**src/rtl/fifo_sync_param.sv**
```systemverilog
// fifo_sync_param: single-clock FIFO with arbitrary (non power-of-2) depth.
// It provides programmable almost-full and almost-empty flags, sticky
// overflow and underflow flags, and a read-data valid strobe.
// Optional build macro FIFO_FWFT_EN selects first-word-fall-through output mode.
// When the macro is not defined, the FIFO uses registered-read output mode.
//
// Handshake: a push is taken on a rising edge when wr_i is high and the
// FIFO is not full, or when it is full but a pop is taken on the same edge.
// A pop is taken when rd_i is high and the FIFO is not empty. Requests that
// are not taken are dropped. They set the matching sticky error flag.
module fifo_sync_param #(
    parameter  int DATA_W    = 32,
    parameter  int DEPTH     = 8,
    parameter  int AF_THRESH = 6,
    parameter  int AE_THRESH = 2,
    localparam int PTR_W     = $clog2(DEPTH),
    localparam int CNT_W     = $clog2(DEPTH + 1)
) (
    input  logic              clk_i,
    input  logic              srst_n_i,
    input  logic              wr_i,
    input  logic [DATA_W-1:0] data_i,
    input  logic              rd_i,
    input  logic              clr_err_i,
    output logic [DATA_W-1:0] data_o,
    output logic              data_valid_o,
    output logic [CNT_W-1:0]  count_o,
    output logic              full_o,
    output logic              empty_o,
    output logic              almost_full_o,
    output logic              almost_empty_o,
    output logic              overflow_o,
    output logic              underflow_o
);

    logic [DATA_W-1:0] mem [DEPTH];
    logic [PTR_W-1:0]  wr_ptr_q;
    logic [PTR_W-1:0]  rd_ptr_q;
    logic [CNT_W-1:0]  count_q;
    logic              ovf_q;
    logic              udf_q;
    logic              wr_acc;
    logic              rd_acc;
    logic              ovf_set;
    logic              udf_set;

    // Decide whether each request is taken this cycle, and detect error events.
    always_comb begin
        wr_acc  = wr_i & (~full_o | rd_i);
        rd_acc  = rd_i & ~empty_o;
        ovf_set = wr_i & full_o & ~rd_i;
        udf_set = rd_i & empty_o;
    end

    // Storage array. It is not reset. A write to the slot being read on the same edge is safe.
    always_ff @(posedge clk_i) begin
        if (wr_acc) begin
            mem[wr_ptr_q] <= data_i;
        end
    end

    // Pointers wrap with an explicit compare so that depths other than powers of 2 work.
    always_ff @(posedge clk_i) begin
        if (!srst_n_i) begin
            wr_ptr_q <= '0;
            rd_ptr_q <= '0;
        end else begin
            if (wr_acc) begin
                wr_ptr_q <= (wr_ptr_q == PTR_W'(DEPTH - 1)) ? '0 : wr_ptr_q + 1'b1;
            end
            if (rd_acc) begin
                rd_ptr_q <= (rd_ptr_q == PTR_W'(DEPTH - 1)) ? '0 : rd_ptr_q + 1'b1;
            end
        end
    end

    // The occupancy counter changes only when exactly one side is taken.
    always_ff @(posedge clk_i) begin
        if (!srst_n_i) begin
            count_q <= '0;
        end else begin
            case ({wr_acc, rd_acc})
                2'b10:   count_q <= count_q + 1'b1;
                2'b01:   count_q <= count_q - 1'b1;
                default: count_q <= count_q;
            endcase
        end
    end

    // Sticky error flags. When a set event and a clear happen together, the set wins.
    always_ff @(posedge clk_i) begin
        if (!srst_n_i) begin
            ovf_q <= 1'b0;
            udf_q <= 1'b0;
        end else begin
            ovf_q <= ovf_set | (ovf_q & ~clr_err_i);
            udf_q <= udf_set | (udf_q & ~clr_err_i);
        end
    end

    // Status flags are decoded from the registered count.
    always_comb begin
        count_o        = count_q;
        full_o         = (count_q == CNT_W'(DEPTH));
        empty_o        = (count_q == '0);
        almost_full_o  = (count_q >= CNT_W'(AF_THRESH));
        almost_empty_o = (count_q <= CNT_W'(AE_THRESH));
        overflow_o     = ovf_q;
        underflow_o    = udf_q;
    end

`ifdef FIFO_FWFT_EN
    // Fall-through output: the head word is shown whenever the FIFO holds data.
    always_comb begin
        data_o       = empty_o ? '0 : mem[rd_ptr_q];
        data_valid_o = ~empty_o;
    end
`else
    logic [DATA_W-1:0] data_q;
    logic              valid_q;

    // Registered read: the head word is captured on a taken pop, and the data holds otherwise.
    always_ff @(posedge clk_i) begin
        if (!srst_n_i) begin
            data_q  <= '0;
            valid_q <= 1'b0;
        end else begin
            valid_q <= rd_acc;
            if (rd_acc) begin
                data_q <= mem[rd_ptr_q];
            end
        end
    end

    // Drive the outputs from the read registers.
    always_comb begin
        data_o       = data_q;
        data_valid_o = valid_q;
    end
`endif

endmodule

```
**config.mk**
```make
export PLATFORM = ihp-sg13g2
export DESIGN_NAME = fifo_sync_param
export DESIGN_NICKNAME = d
export VERILOG_FILES = /design/src/rtl/fifo_sync_param.sv
export SDC_FILE = /design/constraint.sdc
export NUM_CORES = 1
export LEC_CHECK = 0
export BUFFER_PORTS_ARGS = -buffer_cell sg13g2_buf_2
export CORE_MARGIN = 35
export CORE_UTILIZATION = 55
export DETAILED_ROUTE_END_ITERATION = 16
export PLACE_DENSITY = 0.8
export SLEW_MARGIN = 20
export SYNTH_ARGS = -nofsm -noshare
export SYNTH_HDL_FRONTEND = slang
export SYNTH_SLANG_ARGS = --single-unit
```
**constraint.sdc**
```tcl
create_clock -name clk_i -period 2 [get_ports clk_i]
set_input_delay 0.2 -clock clk_i [delete_from_list [all_inputs] [get_ports clk_i]]
set_output_delay 0.2 -clock clk_i [all_outputs]
set_load 0.05 [all_outputs]
```
==> results of run 1 <==
==> worst max-delay path, cell delays in order (launching register included) <==
cell      delay [ps]
dfrbpq_1         280
nand2b_2         100
or4_2            260
nand4_1           80
buf_1            270
buf_1            340
mux2_1           230
==> kinds of logic after synthesis <==
| group | after synthesis | share of synthesized area (%) |
|---|---|---|
| other | 1 | 0.0286 |
| xor gates and xnor gates | 4 | 0.229 |
| buffers and inverters | 116 | 6.33 |
| muxes | 322 | 28.0 |
| DFF | 301 | 58.1 |
| AOI/OAI and AO/OA | 112 | 4.07 |
| and+or+nand+nor | 86 | 3.22 |
==> per-layer routing <==
metal	vias to the layer above	GRT usage, %	wire (um)
Metal1	4252	-	-
Metal2	3599	16.4	23300
Metal4	2	0	374
Metal3	85	11.5	19100
Metal5	-	0	7
==> cell type report <==
type,count,area (um2),area share (%)
Sequential cell,301,14700,49.8
Multi-Input combinational cell,524,9030,30.5
Tie cell,301,2180,7.38
Clock buffer,50,2050,6.93
Timing Repair Buffer,181,1540,5.20
Inverter,7,38.1,0.129
==> layout by cell type, fill, tap and decap left out <==
cell	n
a21o_1	2
and2_1	7
buf_4	2
xnor2_1	1
nand2b_2	1
nor3_1	3
dfrbpq_1	301
nor2_1	15
a221oi_1	1
and4_2	4
mux4_1	64
nor2b_1	35
nand2b_1	3
inv_1	7
a21oi_1	70
nand2_1	2
buf_2	98
xor2_1	3
a22oi_1	2
or3_1	1
buf_1	79
o21ai_1	37
nand4_1	6
or4_2	2
buf_16	40
mux2_1	258
buf_8	12
or4_1	1
tiehi	301
nand3_1	6
==> flip-flops by register name, summed over array words and instances, names as in the netlist <==
register / cells
mem: 256
underflow_o: 1
rd_ptr_q: 3
overflow_o: 1
wr_ptr_q: 3
data_valid_o: 1
data_o: 32
count_o: 4
==> worst max-delay path by stage <==
stage | startpoint | end
after detailed placement | count_o[3]$_SDFFE_PN0P_ | mem[0][19]$_DFFE_PP_
after global placement | count_o[3]$_SDFFE_PN0P_ | mem[0][22]$_DFFE_PP_
final | count_o[3]$_SDFFE_PN0P_ | mem[0][19]$_DFFE_PP_
after CTS | count_o[3]$_SDFFE_PN0P_ | mem[0][19]$_DFFE_PP_
after floorplan | count_o[3]$_SDFFE_PN0P_ | overflow_o$_SDFF_PN0_
after global routing | count_o[3]$_SDFFE_PN0P_ | mem[0][19]$_DFFE_PP_
==> power by group <==
group | total, mW | internal, mW | switching [mW]
clock | 4.98 | 3.26 | 1.72
sequential | 9.73 | 9.39 | 0.343
combinational | 1.63 | 0.963 | 0.670
total | 16.3 | 13.6 | 2.73
==> per-stage QoR <==
stage | cells | cell area (um2) | utilization, % | hold WS, ps
after floorplan | 1242 | 27600 | - | 298
after global placement | 1314 | 27500 | 60.6 | 308
after detailed placement | 1314 | 27500 | 60.6 | 309
after CTS | 1364 | 29600 | 65.1 | 112
after global routing | 1364 | 29600 | 65.1 | 107
final | 1364 | 29600 | 65.1 | 137
==> flow_summary.ini, run 1 <==
[run]
max-cap-violations = 0

[die]
tap_cells = 0
coreArea_um2 = 45400
rows = 56
die_h_um = 285
dieWidth_um = 285
initial_utilization_pct = 55.9
die_area_um2 = 81100
ios = 80

[clocking]
clock-sinks = 301
cts_hold_buffers = 0
clockRootBuffer = buf_8
clk_path_buf_depth = 3
insertion_delay_ps = 310
h-tree-depth = 3
cts_resized = 0
cts_inserted_buffers = 47
cts_tree = done
clkTransAtPathRegs_ps = 20
cts_setup_buffers = 0

[detailed_routing]
post_drt_wl_per_cell_um = 31.4
antenna_left = 0
dr.pass1.iters = 4
via_count = 7938
drt_iter0_drc = 346
drt-total-wl_um = 42800
route.detailed.drc = 0
routed_via_density = 5.82

[setup_path]
critPathMaxFanout = 8
timing_worst_setup_path_type = register to register
cp.arrival_ps = 1870
reg2reg_to = mem[0][19]$_DFFE_PP_
rr_startpoint = count_o[3]$_SDFFE_PN0P_
cp-start-kind = register
reg2reg_slack_ps = 310
critPathCaptureType = register
rr_worst_depth = 6
crit_required_ps = 2180

[timing]
min_period_ps = 1690
hold_viol = 0
worst_slew_pin_slew_ps = 381
fmax_ghz = 0.592
rsz0062_at_grt = false
fin_worst_skew_ps = 10.0
final-max-slew-violation-count = 0
tns_ps = 0
worst_slack_ps = 310
fanout_violations = 0
timing.final.crit_share_pct = 84.5
setup_violations = 0
relSlewSlack_pct = 84.8

[synthesis]
synth_ff_type = dfrbpq_1
ys_top_cells_by_area = dfrbpq_1 (58%), mux2_1 (18%), mux4_1 (9.6%)
syn_area_um2 = 25400
synth_cell_types = 30
ys_ff_latch = 301
yosys.area.top_type = dfrbpq_1
yosysMostFrequentCell = dfrbpq_1
synth.avg_cell_area_um2 = 27.0
yosys_warnings = 1
seq_area_frac_synth_pct = 58.1
yosys-top-cells-count = dfrbpq_1 (301), mux2_1 (258), a21oi_1 (70), mux4_1 (64), buf_1 (49)
synth_top_area_share_pct = 58.1
syn_inst = 942

[layout]
diodes = 0
area_growth_pct = 16.5
drive_gt1_share_pct = 11.7
nFillCells = 1990
nets = 1400

[min_path]
worstHoldPathCells = 4
hp-start = clr_err_i
hp-class = primary input to register
hold-path-endpoint = overflow_o$_SDFF_PN0_

[global_routing]
grt_pass1_wl_um = 65200
grt_max_degree = 9
grt_overflow_total = 0
grtUsageTotal_pct = 6.87
grt_pass1_vias = 8827
grt_antenna_before_repair = 0

[outcome]
outcome = finished, final reports clean

[placed_design]
numPortBuffers = 79
dpl_worst_slack_ps = 332
place_congestion = 0.502
place_hpwl_um = 31800

[power_and_ir_drop]
power_density_nw_per_um2 = 552
ir_drop_v = 0.00924
leakage_nw = 1200
p_total_mw = 16.3
Note: power is estimated with default switching activity, not from simulation.
==> inputs of run 2 (changes only) <==
--- a/config.mk
+++ b/config.mk
@@ -7,9 +7,9 @@
 export LEC_CHECK = 0
 export BUFFER_PORTS_ARGS = -buffer_cell sg13g2_buf_2
 export CORE_MARGIN = 35
-export CORE_UTILIZATION = 55
+export CORE_UTILIZATION = 54
 export DETAILED_ROUTE_END_ITERATION = 16
-export PLACE_DENSITY = 0.8
+export PLACE_DENSITY = 0.82
 export SLEW_MARGIN = 20
 export SYNTH_ARGS = -nofsm -noshare
 export SYNTH_HDL_FRONTEND = slang
==> constraint.sdc (replaced) <==
create_clock -name clk_i -period 1.4 [get_ports clk_i]
set_input_delay 0.14 -clock clk_i [delete_from_list [all_inputs] [get_ports clk_i]]
set_output_delay 0.14 -clock clk_i [all_outputs]
set_load 0.05 [all_outputs]
==> run 2 against run 1 <==
- utilization increased by 0.25 points
- highest routed layer is now Metal4
- clock-buffer cell count unchanged
- clock power increased by 43%
- largest cell class unchanged
- critical path depth increased by 1
- global-route usage about the same
- sequential share of layout area decreased by 0.63 points
==> flow_summary.ini, run 2 (synthesis results as in run 1) <==
[outcome]
outcome = finished, final reports clean

[placed_design]
placed_cells = 1320
place_hpwl_um = 32400
place_congestion = 0.507
numPortBuffers = 79

[layout]
diodes = 0
top_register = mem
layout_common_cells = dfrbpq_1 (301), tiehi (301), mux2_1 (258), buf_2 (110), a21oi_1 (70)
nFillCells = 1977
nets = 1408
drive_gt1_share_pct = 14.2
largest_register_ffs = 256
layoutNonFillerInstCount = 1372
area_growth_pct = 18.0

[detailed_routing]
route.detailed.drc = 0
routed_via_density = 5.85
via_count = 8029
drt-total-wl_um = 43300
drt_iter0_drc = 335
post_drt_wl_per_cell_um = 31.6
dr.pass1.iters = 4
antenna_left = 0

[setup_path]
rr_startpoint = count_o[0]$_SDFFE_PN0P_
cp.arrival_ps = 1530
critPathCaptureType = register
crit_required_ps = 1580
crit_chain = nand2b_2 -> or4_2 -> buf_1 -> nand4_1 -> buf_8 -> buf_4 -> mux2_1
critPathMaxFanout = 8
reg2reg_slack_ps = 60
cp_slowest_cell = or4_2
cpPeakStageDelay_ps = 280
cp-start-kind = register
reg2reg_to = mem[3][17]$_DFFE_PP_
rr_worst_depth = 7
timing_worst_setup_path_type = register to register

[min_path]
hp-class = primary input to register
hp-start = clr_err_i
hold-path-endpoint = underflow_o$_SDFF_PN0_
worstHoldPathCells = 4

[timing]
min_period_ps = 1340
fmax_ghz = 0.744
fin_worst_skew_ps = 10.2
setup_violations = 0
tns_ps = 0
final-max-slew-violation-count = 0
worst_slew_pin_slew_ps = 263
hold_viol = 0
relSlewSlack_pct = 89.5
fanout_violations = 0
timing.final.crit_share_pct = 96.0
rsz0062_at_grt = false

[die]
tap_cells = 0
initial_utilization_pct = 55.4
rows = 56
dieWidth_um = 287
coreArea_um2 = 45800
die_area_um2 = 82300
die_h_um = 287
ios = 80

[run]
max-cap-violations = 0

[global_routing]
grt_pass1_vias = 8898
grt_overflow_total = 0
grt_use_metal2_pct = 16.5
grt_max_degree = 9
grt.busiest_layer = Metal2
grt_pass1_wl_um = 65900
globalRoutemetal3Util_pct = 11.5
grtUsageTotal_pct = 6.91
grt_antenna_before_repair = 0
groute.layer.metal4.usage_pct = 0.0416

[power_and_ir_drop]
ir_drop_v = 0.00805
power_density_nw_per_um2 = 782
leakage_nw = 1220

[clocking]
clockRootBuffer = buf_8
h-tree-depth = 3
clock-sinks = 301
clk_path_buf_depth = 3
clkTransAtPathRegs_ps = 30
cts_hold_buffers = 0
cts_inserted_buffers = 47
cts_tree = done
insertion_delay_ps = 310
-- run 2: cell types whose count changed in the layout (fill, tap and decap cells not counted) --
cell and change:
buf_1 -27, buf_2 +12, buf_4 +9, buf_8 +14, nor3_1 -1, nor3_2 +1
-- run 2: power breakdown --
| part | internal [mW] | switching [mW] | total [mW] |
|---|---|---|---|
| clock | 4.66 | 2.48 | 7.14 |
| sequential | 13.4 | 0.487 | 13.9 |
| combinational | 1.42 | 0.970 | 2.39 |
-- run 2: how the worst max path moves through the flow --
stage	start	end	slack, ps	depth (start not counted)
6_report	count_o[0]$_SDFFE_PN0P_	mem[3][17]$_DFFE_PP_	60	7
4_1_cts	count_o[0]$_SDFFE_PN0P_	mem[6][21]$_DFFE_PP_	30	5
3_3_place_gp	count_o[0]$_SDFFE_PN0P_	mem[4][23]$_DFFE_PP_	50	5
5_1_grt	count_o[0]$_SDFFE_PN0P_	mem[3][17]$_DFFE_PP_	2	7
3_5_place_dp	count_o[0]$_SDFFE_PN0P_	mem[4][24]$_DFFE_PP_	9	5
2_1_floorplan	count_o[3]$_SDFFE_PN0P_	overflow_o$_SDFF_PN0_	30	5
-- run 2: worst max-delay path, delay by kind of cell, from the launching register on --
| kind | cells | cell delay [ps] |
|---|---|---|
| buffers and inverters | 3 | 360 |
| flip-flops | 1 | 170 |
| multiplexers | 1 | 180 |
| AND/OR/NAND/NOR | 3 | 500 |
-- run 2: through the flow --
stage               worst slack (ps)  area, um2  hold WS [ps]  power (mW)  util [%]
floorplan                       29.1      27600           298        15.8         -
global placement                53.3      27900           308        16.3      60.8
detailed placement              8.80      27900           309        16.4      60.8
CTS                             30.8      30000          45.3        23.5      65.4
global route                    1.70      30000          53.7        24.1      65.4
finish                          55.4      30000          73.8        23.4      65.4
-- run 2: final cells by class --
class | instances | area, um2 | share of cell area (%)
Clock buffer | 50 | 2050 | 6.84
Inverter | 7 | 38.1 | 0.127
Multi-Input combinational cell | 524 | 9040 | 30.2
Sequential cell | 301 | 14700 | 49.2
Tie cell | 301 | 2180 | 7.29
Timing Repair Buffer | 189 | 1910 | 6.38
-- run 2: repair_timing --
| item | in CTS | in global routing |
|---|---|---|
| setup buffers | 2 | 0 |
| endpoints found under the hold margin | 0 | 0 |
| resized for setup | 0 | 4 |
| pin swaps | 1 | 0 |
| endpoints found under the setup margin | 26 | 10 |
-- run 2: routing by layer --
layer	vias to the layer above	wire length, um
Metal1	4283	-
Metal5	-	0
Metal3	79	19500
Metal4	0	453
Metal2	3667	23300
==> inputs of run 3 (changes only) <==
--- a/config.mk
+++ b/config.mk
@@ -9,7 +9,7 @@
 export CORE_MARGIN = 35
 export CORE_UTILIZATION = 54
 export DETAILED_ROUTE_END_ITERATION = 16
-export PLACE_DENSITY = 0.82
+export PLACE_DENSITY = 0.78
 export SLEW_MARGIN = 20
 export SYNTH_ARGS = -nofsm -noshare
 export SYNTH_HDL_FRONTEND = slang
==> run 3 against run 2 <==
- flip-flop and latch count did not move
- die area did not move
- power fell by 0.34%
- critical endpoint is now data_o[30]$_SDFFE_PN0P_
- fmax rose by 1.5%
- critical path type unchanged
- largest cell class unchanged
- largest power group unchanged
==> flow_summary.ini, run 3 (synthesis results as in run 1) <==
[outcome]
outcome = finished, final reports clean

[layout]
fin_util_pct = 65.5
drive_gt1_share_pct = 13.7
finalInstanceArea_um2 = 30000
nFillCells = 2038
nets = 1422
diodes = 0
largest_register_ffs = 256
area_growth_pct = 18.3
layout_common_cells = dfrbpq_1 (301), tiehi (301), mux2_1 (258), buf_2 (102), buf_1 (71)
top_register = mem
layoutNonFillerInstCount = 1386

[global_routing]
grt_antenna_before_repair = 0
grtUsageTotal_pct = 6.78
grt_overflow_total = 0
grt_pass1_wl_um = 64800
grt_max_degree = 9
grt_pass1_vias = 8892

[detailed_routing]
via_count = 7924
post_drt_wl_per_cell_um = 30.9
top_layer_used = Metal5
dr.pass1.iters = 4
metal3_wirelength_um = 19800
metal2Wirelength_um = 22800
metal4_length_um = 196
antenna_left = 0
drt-total-wl_um = 42800
route.detailed.drc = 0
routed_via_density = 5.72
drt_iter0_drc = 247

[die]
initial_utilization_pct = 55.4
coreArea_um2 = 45800
dieWidth_um = 287
ios = 80
die_area_um2 = 82300
rows = 56
die_h_um = 287
tap_cells = 0

[setup_path]
rr_worst_depth = 7
critPathCaptureType = register
cp.arrival_ps = 1510
crit_chain = buf_1 -> or4_2 -> and2_2 -> buf_1 -> buf_4 -> o21ai_1 -> a21oi_1
reg2reg_to = data_o[30]$_SDFFE_PN0P_
timing_worst_setup_path_type = register to register
rr_startpoint = count_o[0]$_SDFFE_PN0P_
cp-start-kind = register
critPathMaxFanout = 8
cp_slowest_cell = or4_2
crit_required_ps = 1590
reg2reg_slack_ps = 80
cpPeakStageDelay_ps = 310
crit_top_cell = buf_1

[clocking]
cts_tree = done
insertion_delay_ps = 310
clockRootBuffer = buf_8
h-tree-depth = 3
clk_path_buf_depth = 3
cts_inserted_buffers = 47
clkTransAtPathRegs_ps = 30
clock-sinks = 301

[min_path]
worstHoldPathCells = 4
hp-class = primary input to register
hp-start = clr_err_i
hold-path-endpoint = overflow_o$_SDFF_PN0_

[placed_design]
placed_cells = 1329
place_hpwl_um = 32000
dpl_worst_slack_ps = 33.4
numPortBuffers = 79
place_congestion = 0.509
post_dp_cell_area_um2 = 27900

[power_and_ir_drop]
p_total_mw = 23.3
ir_drop_v = 0.00863
power_density_nw_per_um2 = 778
leakage_nw = 1210

[timing]
setup_violations = 0
fanout_violations = 0
relSlewSlack_pct = 89.2
hold_viol = 0
worst_slew_pin_slew_ps = 271
min_period_ps = 1320
timing.final.crit_share_pct = 94.6
fin_worst_skew_ps = 10.3
fmax_ghz = 0.755
final-max-slew-violation-count = 0
worst_slack_ps = 75.2

[run]
max-cap-violations = 0
## run 3: changes by cell type in the layout (fill, tap and decap cells not counted), sizes merged
cell / delta
buf: +14
## run 3: layer usage
layer / vias to the layer above / global-route usage [%]
Metal5: - / 0
Metal1: 4308 / -
Metal3: 42 / 11.4
Metal4: 2 / 0
Metal2: 3572 / 16.2
## run 3: area by class of cell
| class | instances | area [um2] | share of cell area, % |
|---|---|---|---|
| clock buffer | 50 | 2050 | 6.83 |
| inverter | 7 | 38.1 | 0.127 |
| multi-input combinational | 524 | 9030 | 30.1 |
| sequential | 301 | 14700 | 49.1 |
| tie | 301 | 2180 | 7.27 |
| timing repair buffer | 203 | 1980 | 6.59 |
## run 3: where the power goes
part	switching [mW]	internal, mW
clock	2.44	4.66
sequential	0.479	13.4
combinational	0.941	1.41
## run 3: how the worst max path moves through the flow
stage	from	end	slack (ps)	cells after the start
after floorplan	count_o[3]$_SDFFE_PN0P_	overflow_o$_SDFF_PN0_	30	5
after global placement	count_o[0]$_SDFFE_PN0P_	data_o[1]$_SDFFE_PN0P_	50	7
after detailed placement	count_o[0]$_SDFFE_PN0P_	data_o[30]$_SDFFE_PN0P_	30	7
after CTS	count_o[0]$_SDFFE_PN0P_	mem[6][2]$_DFFE_PP_	20	6
after global routing	count_o[0]$_SDFFE_PN0P_	mem[1][25]$_DFFE_PP_	-0.4	6
final	count_o[0]$_SDFFE_PN0P_	data_o[30]$_SDFFE_PN0P_	80	7
## run 3: worst max-delay path: cells and delay by family, from the launching register on
family                 cells  cell delay (ps)
buffers and inverters      3              390
AND/OR/NAND/NOR            2              500
flip-flops                 1              170
AO/OA/AOI/OAI              2              150
## run 3: what timing repair did
| action | CTS | global route |
|---|---|---|
| setup buffers | 0 | 7 |
| setup endpoints to repair | 0 | 62 |
| hold buffers | 0 | 0 |
| gates resized for setup | 0 | 4 |
## run 3: metrics by stage
stage	setup TNS [ps]	hold WS [ps]
final	0	72.1
after global routing	-0.356	53.3
after CTS	0	46.9
after detailed placement	0	309
after global placement	0	308
after floorplan	0	298
